`src/rtl/alu_bool_pkg.sv`:
```
// Shared types and function-code constants for the sliced boolean ALU.
// The bfn encodings are the truth tables indexed by {b_bit, a_bit}.
package alu_bool_pkg;

  typedef enum logic [1:0] {
    IDLE = 2'd0,
    BUSY = 2'd1,
    DONE = 2'd2
  } state_t;

  localparam logic [3:0] BFN_AND  = 4'b1000;
  localparam logic [3:0] BFN_OR   = 4'b1110;
  localparam logic [3:0] BFN_XOR  = 4'b0110;
  localparam logic [3:0] BFN_A    = 4'b1010;
  localparam logic [3:0] BFN_B    = 4'b1100;
  localparam logic [3:0] BFN_ZERO = 4'b0000;
  localparam logic [3:0] BFN_ONES = 4'b1111;

endpackage

```
`src/rtl/alu_bool_slice.sv`:
```
// Combinational truth-table evaluator for one SLICE-bit chunk of the word.
// Each result bit selects bfn[{b_bit, a_bit}].
module alu_bool_slice
  import alu_bool_pkg::*;
#(
  parameter int SLICE = 8
) (
  input  logic [SLICE-1:0] a,
  input  logic [SLICE-1:0] b,
  input  logic [3:0]       bfn,
  output logic [SLICE-1:0] y
);

  always_comb begin
    y = '0;
    for (int i = 0; i < SLICE; i++) begin
      y[i] = bfn[{b[i], a[i]}];
    end
  end

endmodule

```
`src/rtl/alu_bool_seq.sv`:
```
// Multi-cycle boolean unit: evaluates WIDTH bits SLICE at a time through one
// shared slice evaluator, with valid/ready on both sides and a zero flag.
//
// state | meaning
// IDLE  | ready for a new operation; y holds the previous result
// BUSY  | evaluating slice r_idx of the latched operands
// DONE  | result valid, waiting for out_ready
module alu_bool_seq
  import alu_bool_pkg::*;
#(
  parameter int WIDTH = 32,
  parameter int SLICE = 8
) (
  input  logic             clk,
  input  logic             reset,
  input  logic             in_valid,
  output logic             in_ready,
  input  logic [WIDTH-1:0] a,
  input  logic [WIDTH-1:0] b,
  input  logic [3:0]       bfn,
  output logic             out_valid,
  input  logic             out_ready,
  output logic [WIDTH-1:0] y,
  output logic             zero
);

  localparam int NSLICE = WIDTH / SLICE;
  localparam int IDXW   = (NSLICE > 1) ? $clog2(NSLICE) : 1;
  localparam logic [IDXW-1:0] LAST_IDX = IDXW'(NSLICE - 1);

  generate
    if (WIDTH % SLICE != 0) begin : g_bad_cfg
      $error("alu_bool_seq: WIDTH must be a multiple of SLICE");
    end
  endgenerate

  state_t           r_state;
  logic [WIDTH-1:0] r_a;
  logic [WIDTH-1:0] r_b;
  logic [3:0]       r_bfn;
  logic [IDXW-1:0]  r_idx;
  logic [WIDTH-1:0] r_y;
  logic             r_zero_acc;
  logic             r_zero;
  logic             r_out_valid;

  logic             w_accept;
  logic [SLICE-1:0] w_a_sl;
  logic [SLICE-1:0] w_b_sl;
  logic [SLICE-1:0] w_y_sl;
  logic             w_sl_zero;

  // in_ready drops combinationally with reset so nothing is accepted under reset
  assign in_ready  = (r_state == IDLE) && !reset;
  assign w_accept  = in_valid && in_ready;
  assign w_a_sl    = r_a[int'(r_idx)*SLICE +: SLICE];
  assign w_b_sl    = r_b[int'(r_idx)*SLICE +: SLICE];
  assign w_sl_zero = (w_y_sl == '0);

  alu_bool_slice #(.SLICE(SLICE)) u_slice (
    .a   (w_a_sl),
    .b   (w_b_sl),
    .bfn (r_bfn),
    .y   (w_y_sl)
  );

  always_ff @(posedge clk) begin
    if (reset) begin
      r_state     <= IDLE;
      r_a         <= '0;
      r_b         <= '0;
      r_bfn       <= '0;
      r_idx       <= '0;
      r_y         <= '0;
      r_zero_acc  <= 1'b0;
      r_zero      <= 1'b0;
      r_out_valid <= 1'b0;
    end else begin
      unique case (r_state)
        IDLE: begin
          if (w_accept) begin
            r_a        <= a;
            r_b        <= b;
            r_bfn      <= bfn;
            r_y        <= '0;
            r_zero_acc <= 1'b1;
            r_idx      <= '0;
            r_state    <= BUSY;
          end
        end
        BUSY: begin
          r_y[int'(r_idx)*SLICE +: SLICE] <= w_y_sl;
          r_zero_acc <= r_zero_acc & w_sl_zero;
          if (r_idx == LAST_IDX) begin
            r_state     <= DONE;
            r_out_valid <= 1'b1;
            r_zero      <= r_zero_acc & w_sl_zero;
          end else begin
            r_idx <= r_idx + IDXW'(1);
          end
        end
        DONE: begin
          if (out_ready) begin
            r_out_valid <= 1'b0;
            r_state     <= IDLE;
          end
        end
        default: r_state <= IDLE;
      endcase
    end
  end

  assign out_valid = r_out_valid;
  assign y         = r_y;
  assign zero      = r_zero;

endmodule

```
`config.mk`:
```
export PLATFORM = asap7
export DESIGN_NAME = alu_bool_seq
export DESIGN_NICKNAME = d
export VERILOG_FILES = /design/src/rtl/alu_bool_pkg.sv /design/src/rtl/alu_bool_slice.sv /design/src/rtl/alu_bool_seq.sv
export SDC_FILE = /design/constraint.sdc
export NUM_CORES = 1
export LEC_CHECK = 0
export BUFFER_PORTS_ARGS = -buffer_cell BUFx4_ASAP7_75t_R
export CAP_MARGIN = 20
export CORE_MARGIN = 0.75
export CORE_UTILIZATION = 40
export CORNER = TC
export DETAILED_ROUTE_END_ITERATION = 10
export PLACE_DENSITY_LB_ADDON = 0.12
export SLEW_MARGIN = 40
export SYNTH_ARGS = -nofsm -noshare
export SYNTH_HDL_FRONTEND = slang
export SYNTH_SLANG_ARGS = --single-unit
export TNS_END_PERCENT = 100
```
`constraint.sdc`:
```
# times in ps, capacitances in fF
create_clock -name clk -period 747 [get_ports clk]
set_input_delay 149.4 -clock clk [delete_from_list [all_inputs] [get_ports clk]]
set_output_delay 149.4 -clock clk [all_outputs]
set_load 10 [all_outputs]
```
## Word level (Yosys, flattened, before mapping)

Cells that the tools add are included.

| word-level totals | value |
|---|---|
| logic and storage cells | 75 |
| register bits | 107 |
| output and inout bits | 35 |
| bits of input ports | 72 |

| operators by class | value |
|---|---|
| reductions and logical operators | 13 |
| $lt $le $gt $ge | 8 |
| bitwise gates (word level) | 1 |
| shift operators | 4 |
| add/subtract/negate cells | 2 |
| multiplexer cells | 31 |
| equality and inequality tests | 7 |

Operators with widths:

| cell | count |
|---|---|
| 32-bit one-hot mux with 2 select lines | 1 |
| 32-bit by 6-bit variable part select with 8-bit output | 2 |
| 5-bit negation with 33-bit output | 1 |
| 8-bit by 33-bit variable shift with 32-bit output (first input constant) | 1 |
| 8-bit by 33-bit variable part select with 32-bit output | 1 |
| 32-bit bitwise mux | 1 |
| 32-bit 2-to-1 mux | 1 |
| 2-bit by 3-bit < comparator with 1-bit output (second input constant) | 8 |
| 1-bit binary-select mux with 2-bit select | 8 |
| 1-bit 2-to-1 mux | 11 |
| 2-bit 2-to-1 mux | 5 |
| 3-bit AND reduction | 3 |
| 8-bit logical NOT | 1 |
| 2-bit inequality test (second input constant) | 4 |
| 2-bit one-hot mux with 3 select lines | 1 |
| 2-bit AND reduction | 3 |
| 2-bit equality test (second input constant) | 2 |
| 1-bit one-hot mux with 2 select lines | 2 |
| 2-bit one-hot mux with 2 select lines | 1 |
| 2-bit nonzero test | 2 |
| 2-bit by 1-bit adder with 2-bit output (second input constant) | 1 |
| 2-bit by 1-bit equality test with 1-bit output (second input constant) | 1 |
| 1-bit logical AND | 2 |
| 2-bit logical NOT | 1 |
| other kinds (2) | 2 |

## Longest topological paths before layout

Gate-level depths: netlist of run 1.

| depth | value |
|---|---|
| depth after elaboration | 6 |
| depth in mapped cells | 10 |

## Cells and area by module

From an unflattened synthesis of run 1, not the netlist that was laid out.

| unflattened totals | value |
|---|---|
| cells, all modules | 566 |
| area total of the unflattened synthesis | 72.156 µm² |

By module, submodules not included:

| module | times used | sequential area each (µm²) | area each (µm²) | cells an instance |
|---|---|---|---|---|
| alu_bool_seq | 1 | 31.201 | 66.995 | 514 |
| alu_bool_slice | 1 | 0.000 | 5.161 | 52 |

## Worst setup path before layout of run 1

Ideal clock, no wire load.

| timing path | value |
|---|---|
| kind | input port to flip-flop |
| start point | input reset |
| end point | register r_a[0] |
| required time | 729.0 ps |
| arrival | 407.6 ps |
| cell stages on the path | 9 |
| setup slack | 321.4 ps |
| cells stage by stage | BUFx2 -> INVx1 -> AND3x1 -> BUFx2 -> NAND2x1 -> BUFx2 -> BUFx2 -> OAI21x1 -> OA21x2 |

| between the ends | value |
|---|---|
| cells in the longest elaborated chain, start to end | 4 |

Ends and longest elaborated chain:

| what | RTL line | source |
|---|---|---|
| from (decl) | alu_bool_seq.sv:15 | `input logic reset,` |
| 1-bit logical NOT | alu_bool_seq.sv:54 | `assign in_ready = (r_state == IDLE) && !reset;` |
| 1-bit logical AND | alu_bool_seq.sv:54 |  |
| net in_ready | alu_bool_seq.sv:17 | `output logic in_ready,` |
| 1-bit logical AND | alu_bool_seq.sv:55 | `assign w_accept = in_valid && in_ready;` |
| 2-bit AND reduction (no line) | - |  |
| to (signal assigned) | alu_bool_seq.sv:70 | `r_a <= '0;` |
| to (signal assigned) | alu_bool_seq.sv:82 | `r_a <= a;` |
| to (decl) | alu_bool_seq.sv:38 | `logic [WIDTH-1:0] r_a;` |

The timed path passes the listed nets, and every way through them passes these cells.
A chain may end at the register's enable or synchronous reset.

## Final worst setup path of run 1

| timing path | value |
|---|---|
| start point | register r_idx[1] |
| end point | register r_zero_acc |

| between the ends | value |
|---|---|
| cells in the longest elaborated chain, start to end | 6 |

Ends and longest elaborated chain:

| what | RTL line | source |
|---|---|---|
| from (decl) | alu_bool_seq.sv:41 | `logic [IDXW-1:0] r_idx;` |
| from (signal assigned) | alu_bool_seq.sv:99 | `r_idx <= r_idx + IDXW'(1);` |
| 32-bit by 6-bit variable part select with 8-bit output, on equally long branches | alu_bool_seq.sv:56, alu_bool_seq.sv:57 |  |
| 1-bit binary-select mux with 2-bit select | alu_bool_slice.sv:17 | `y[i] = bfn[{b[i], a[i]}];` |
| 1-bit 2-to-1 mux (not written as such) | alu_bool_slice.sv:17 |  |
| 8-bit logical NOT * | alu_bool_seq.sv:58 | `assign w_sl_zero = (w_y_sl == '0);` |
| 1-bit AND * | alu_bool_seq.sv:93 | `r_zero_acc <= r_zero_acc & w_sl_zero;` |
| 1-bit one-hot mux with 2 select lines * | alu_bool_seq.sv:79 | `unique case (r_state)` |
| to (signal assigned) | alu_bool_seq.sv:93 |  |
| to (decl) | alu_bool_seq.sv:43 | `logic r_zero_acc;` |

Mark *: on every way between the ends. The rest lies on a longest branch, timed or not. The select of a mux whose other input is x is not followed.

==> key figures, run 1 <==
Worst setup path
  • WP data arrival: 515 ps
  • Worst setup path start: r_idx[1]
  • Critical Path RT: 802 ps
  • Critical Path End: r_zero_acc
  • Critical path launch point type: flop
  • Reg2Reg Capture Point: r_zero_acc
  • RR Startpoint: r_idx[1]
  • Register-to-Register Path Depth: 9
  • Worst setup EP type: flop
  • Critical Path Fanout Max: 30
  • FF-to-FF setup slack: 287 ps
  • Critical setup path kind: reg2reg

Global route
  • First-pass GRT wire length: 2.48 mm
  • Gr usage total: 8.47%
  • GR Overflow Total: 0
  • Vias in the first global route: 5012
  • Largest net degree at the start of global routing: 77

Run
  • Max cap viols: 0

Synth
  • Cell count after synthesis: 606
  • Yosys warns: 1
  • Synthesized area: 76.2 µm²
  • Count leader, synth: DFFHQNx1
  • Cell taking the most area after synthesis: DFFHQNx1
  • Yosys top cell area share: 41.0%
  • FF+latch count, synth: 107
  • Post-synth top cells: DFFHQNx1 (107), OA21x2 (79), AO21x1 (72)
  • Seq/Total Area, Yosys: 41.0%
  • Mean Syn Cell Area: 0.126 µm²
  • Async SR Flop Fraction: 0%
  • Largest cells by area after synthesis: DFFHQNx1 (41%), OA21x2 (11%), AO21x1 (8.3%)
  • Mapped Nets: 678
  • Synth cell types: 24
  • Synth Flop Type: DFFHQNx1

Placement
  • Post-Place Cell Area: 87.1 µm²
  • Worst slack, placed: 294 ps
  • HPWL Detailed: around 1.2 mm
  • IO buf count: 106
  • GP Congestion: roughly 0.55

Power
  • Clock power frac: 23.7%
  • Peak supply drop: 0.00131 V
  • Flop pwr share: 47.6%
  • Total power: 0.000434 W
  • Comb power frac: 28.7%
  • Psw: 0.000133 W
  • Sw Share: 30.6%
  • PD cells: between 4000 and 5000 nW/µm²
  • Static Leak: 84.0 nW
  • Internal: between 0.0003 and 0.0004 W

Die
  • Die H: 15.3 µm
  • Die width: 15.3 µm
  • Starting Density: 41.0%
  • Core ar.: 186 µm²
  • Site Rows: 50
  • Die Footprint: 234 µm²
  • I/O Pins: 107

STA
  • WHS: 57.3 ps
  • Worst slew margin: between 40% and 50%
  • RSZ-0062 raised after global routing: false
  • Setup violators final: 0
  • Fin crit share: 61.6%
  • Setup ws final: 287 ps
  • Sum Neg Setup Slack: 0 ps
  • Final hold viol count: 0
  • Min Tclk post-route: 460 ps
  • Worst slew pin tran: 183 ps
  • Fmax: 2170 MHz
  • Final Skew: a little over 5 ps
  • Pins Over Slew Limit: 0

Clock tree
  • CTS tree: built
  • CTS Hold Bufs: 0
  • CTS buffer count: 9
  • Postcts setup bufs: 0
  • Root Buffer: BUFx4
  • Worst-skew pair later-pin latency: between 60 and 70 ps
  • Clock transition at path regs: 31 ps
  • H-tree Lvls: 3
  • CTS sink count: 107
  • CTS Buffer Depth: 2
  • Post-CTS Resized: 0

Cells and area
  • Fin area: ~89 µm²
  • Ratio of cells with drive above 1 in the final layout: 42.4%
  • ANT cells: 0
  • P&R area growth vs syn: 17.0%
  • Net count reported at finish: between 700 and 800

Drt
  • Final Routed Wirelength: 1.59 mm
  • M2 WL: 679 µm
  • DRC: 0
  • Remaining antenna violation count: 0
  • Drt initial violations: 105
  • TritonRoute pass-1 iters: 3
  • DR vias: roughly 5.4k
  • Vias per cell: 6.80
  • WL M3: 752 µm
  • Drt wl/cell: 2.02 µm
  • M4 wire length: 98 µm

Run status
  • Status: finished, final reports clean

Hold path
  • HP Class: reg2reg
## cell usage in the layout (no fill, tap or decap), drive strengths merged
| cell | instances |
|---|---|
| DFFHQN | 107 |
| AO221 | 1 |
| AOI211 | 7 |
| OAI21 | 51 |
| AOI21 | 7 |
| OR3 | 12 |
| OR2 | 12 |
| AO21 | 73 |
| AO31 | 1 |
| OA21 | 79 |
| AND3 | 8 |
| AOI221 | 1 |
| NOR2 | 40 |
| BUF | 126 |
| AND2 | 39 |
| OR5 | 1 |
| NAND2 | 26 |
| INV | 67 |
| OR4 | 1 |
| OA211 | 30 |
## routing by layer
layer	vias up	GRT usage, %	part of all wire [%]
M1	2184	-	-
M2	2895	19.3	43
M3	222	16.6	47
M4	64	2.51	6.2
M5	0	2.92	3.8
M6	0	0	0
M7	-	0	0
## worst max-delay path: stages (launching register included)
cell	delay [ps]
DFFHQNx1	55
BUFx3	44
INVx1	71
OA211x2	74
OR3x1	32
OA21x2	18
AO21x1	37
OR4x1	43
OR5x1	47
AOI221x1	19
## power groups by stage
| stage | sequential (W) | clock [W] | combinational, W |
|---|---|---|---|
| after floorplan | 0.000207 | 0 | 0.000107 |
| after global placement | 0.000214 | 0 | 0.000124 |
| after detailed placement | 0.000214 | 0 | 0.000125 |
| after CTS | 0.000207 | 0.000104 | 0.000125 |
| after global routing | 0.000208 | 0.000109 | 0.000131 |
| final | 0.000206 | 0.000103 | 0.000125 |
## flip-flops by register name, summed over array words and instances, names as in the netlist
signal / cells
r_bfn: 4
r_zero_acc: 1
r_a: 32
r_state: 2
r_b: 32
y: 32
r_idx: 2
out_valid: 1
zero: 1
## cell families after synthesis
kind of cell	Yosys count	synth area share [%]
flip-flops	107	41.0
buffers and inverters	110	8.16
AND/OR/NAND/NOR	139	16.0
AO/OA/AOI/OAI	250	34.8
## layout make-up
class,instances,area (µm²)
multi-input cells,389,38.7
flip-flops and latches,107,31.2
clock buffers,15,1.88
inverters,66,2.92
clock inverters,1,0.102
fillers,1003,96.8
well taps,100,2.92
repair buffers,111,11.3
## how the worst min path moves through the flow
stage	start	to	cells after the start
2_1_floorplan	r_zero_acc	r_zero_acc	1
3_3_place_gp	r_zero_acc	r_zero_acc	1
3_5_place_dp	r_zero_acc	r_zero_acc	1
4_1_cts	r_zero_acc	r_zero_acc	1
5_1_grt	r_zero_acc	r_zero_acc	1
6_report	r_zero_acc	r_zero_acc	1
## per-stage QoR
stage,utilization (%),cells
2_1_floorplan,-,606
3_3_place_gp,46.9,773
3_5_place_dp,46.9,773
4_1_cts,47.9,789
5_1_grt,47.9,789
6_report,47.9,789
(Power assumes the default switching activity.)
==> inputs of run 2 (changes only) <==
Clock period 747 ps to 393 ps, I/O delays scaled along.
==> run 2 against run 1 <==
Effect of this change:
- first-iteration DRC count increased by 51%
- largest power group unchanged
- sequential cell count unchanged
- critical path type unchanged
- highest routed layer unchanged
- largest cell class unchanged
- clock skew is 0.085 ps lower
==> key figures, run 2 (same netlist as run 1, synthesis figures left out) <==
Run status
  • Status: finished, final reports clean

Cells and area
  • Layout fillers: between 900 and 1k
  • Ratio of cells with drive above 1 in the final layout: 43.2%
  • Commonest cells after routing, fill and taps aside: BUFx4 (115), DFFHQNx1 (106), OA21x2 (79)
  • Multi-input logic area: 38.7 µm²
  • P&R area growth vs syn: 19.4%
  • FF/Latch Area: ~31 µm²
  • Net count reported at finish: about 770
  • ANT cells: 0
  • Commonest non-fill, non-tap cell in the layout: BUFx4
  • Fin area: 90.9 µm²

Worst setup path
  • Critical Path RT: 447 ps
  • WP data arrival: 421 ps
  • CP cell instances: BUFx3 > OA211x2 > OR3x1 > OA211x2 > AO21x2 > OR2x2 > OR5x1 > AOI221x1
  • Worst setup path start: r_idx[1]
  • Critical setup path kind: reg2reg
  • Register-to-Register Path Depth: 8
  • Slowest-stage cell, CP: DFFHQNx1
  • FF-to-FF setup slack: 26 ps
  • CP dominant cell by count: OA211x2
  • Crit-path leading delay family: compound AO/OA/AOI/OAI gates
  • Critical Path Fanout Max: 29
  • RR Startpoint: r_idx[1]
  • Critical Path End: r_zero_acc
  • Critical path launch point type: flop
  • Critical path depth: 8
  • WP buf/inv: 1
  • Reg2Reg Capture Point: r_zero_acc
  • Worst setup EP type: flop
  • CP peak stage delay: 58 ps

Clock tree
  • CTS tree: built
  • CTS sink count: 107
  • CTS buffer count: 9
  • H-tree Lvls: 3
  • Post-CTS Resized: 0
  • Worst-skew pair later-pin latency: 69 ps
  • Root Buffer: BUFx4
  • Clock transition at path regs: 33 ps
  • CTS Hold Bufs: 0
  • Postcts setup bufs: 0
  • CTS Buffer Depth: 2

STA
  • Final Skew: 5.02 ps
  • Fmax: 2730 MHz
  • Fin crit share: ~93%
  • Worst slew pin tran: 145 ps
  • Pins Over Slew Limit: 0
  • Worst slew margin: 54.8%
  • Sum Neg Setup Slack: 0 ps
  • RSZ-0062 raised after global routing: false
  • Final hold viol count: 0
  • Min Tclk post-route: 367 ps
  • Setup violators final: 0

Drt
  • DRC: 0
  • TritonRoute pass-1 iters: 4
  • Remaining antenna violation count: 0
  • DR vias: 5327
  • Drt wl/cell: 1.96 µm
  • Final Routed Wirelength: 1.57 mm
  • Vias per cell: 6.67
  • Drt initial violations: 159

Die
  • Die H: 15.3 µm
  • Core ar.: roughly 190 µm²
  • Starting Density: between 40% and 50%
  • Die width: approximately 15 µm
  • Die Footprint: about 230 µm²
  • I/O Pins: 107
  • Site Rows: 50

Global route
  • First-pass GRT wire length: 2.48 mm
  • GR Overflow Total: 0
  • Gr usage total: between 8 and 9%
  • Vias in the first global route: slightly above 5k
  • Largest net degree at the start of global routing: 60

Run
  • Max cap viols: 0

Hold path
  • HP Class: in2reg

Placement
  • Post-Place Cell Area: a little under 90 µm²
  • HPWL Detailed: about 1.2 mm
  • GP Congestion: between 0.5 and 0.6
  • IO buf count: 106

Power
  • Total power: approximately 0.00086 W
  • PD cells: 9420 nW/µm²
  • Static Leak: 87.2 nW
  • Peak supply drop: 0.00235 V
[run 2: cell types whose count changed in the layout (fill, tap and decap cells not counted)]
cell and delta:
BUFx10 -2, BUFx12f +1, BUFx16f +1, BUFx24 +2, BUFx3 +5, BUFx4f -2
BUFx6f +3, DFFHQNx2 +1, DFFHQNx3 -1, INVx3 +2
[run 2: layout make-up]
| class | instances | share of cell area, % |
|---|---|---|
| multi-input cells | 389 | 42.6 |
| flip-flops and latches | 107 | 34.3 |
| repair buffers | 121 | 14.0 |
| inverters | 66 | 3.21 |
| well taps | 100 | 3.21 |
| clock buffers | 13 | 2.33 |
| clock inverters | 3 | 0.273 |
[run 2: metrics by stage]
step / utilization (%) / setup slack (ps) / instances / hold WS [ps]
floorplan: - / 38.2 / 606 / 55.4
global placement: 47.3 / 36.4 / 781 / 58.4
detailed placement: 47.3 / 30.8 / 781 / 58.9
CTS: 48.6 / 22.8 / 797 / 32.5
global route: 48.9 / 14.1 / 799 / 29.2
finish: 48.9 / 26.4 / 799 / 34.7
[run 2: report_power, final]
part	internal (W)	total, W	switching [W]
registers	0.000362	0.000386	0.0000240
clock network	0.000111	0.000221	0.000110
logic	0.000126	0.000249	0.000123
[run 2: worst min-delay path by stage]
| stage | end | start | slack (ps) | depth (start not counted) |
|---|---|---|---|---|
| after global routing | r_b[31] | b[31] | 29 | 2 |
| after floorplan | r_zero_acc | r_zero_acc | 55 | 1 |
| after global placement | r_zero_acc | r_zero_acc | 58 | 1 |
| final | r_bfn[1] | bfn[1] | 35 | 2 |
| after CTS | r_bfn[1] | bfn[1] | 32 | 2 |
| after detailed placement | r_zero_acc | r_zero_acc | 59 | 1 |
[run 2: routing by layer]
metal / wire [µm] / track usage, % / vias to the layer above / part of all wire (%)
M7: 0 / 0 / - / 0
M6: 0 / 0 / 0 / 0
M5: 65 / 3.27 / 0 / 4.1
M4: 96 / 2.47 / 59 / 6.1
M3: 715 / 15.7 / 231 / 46
M2: 690 / 19.8 / 2833 / 44
M1: - / - / 2204 / -
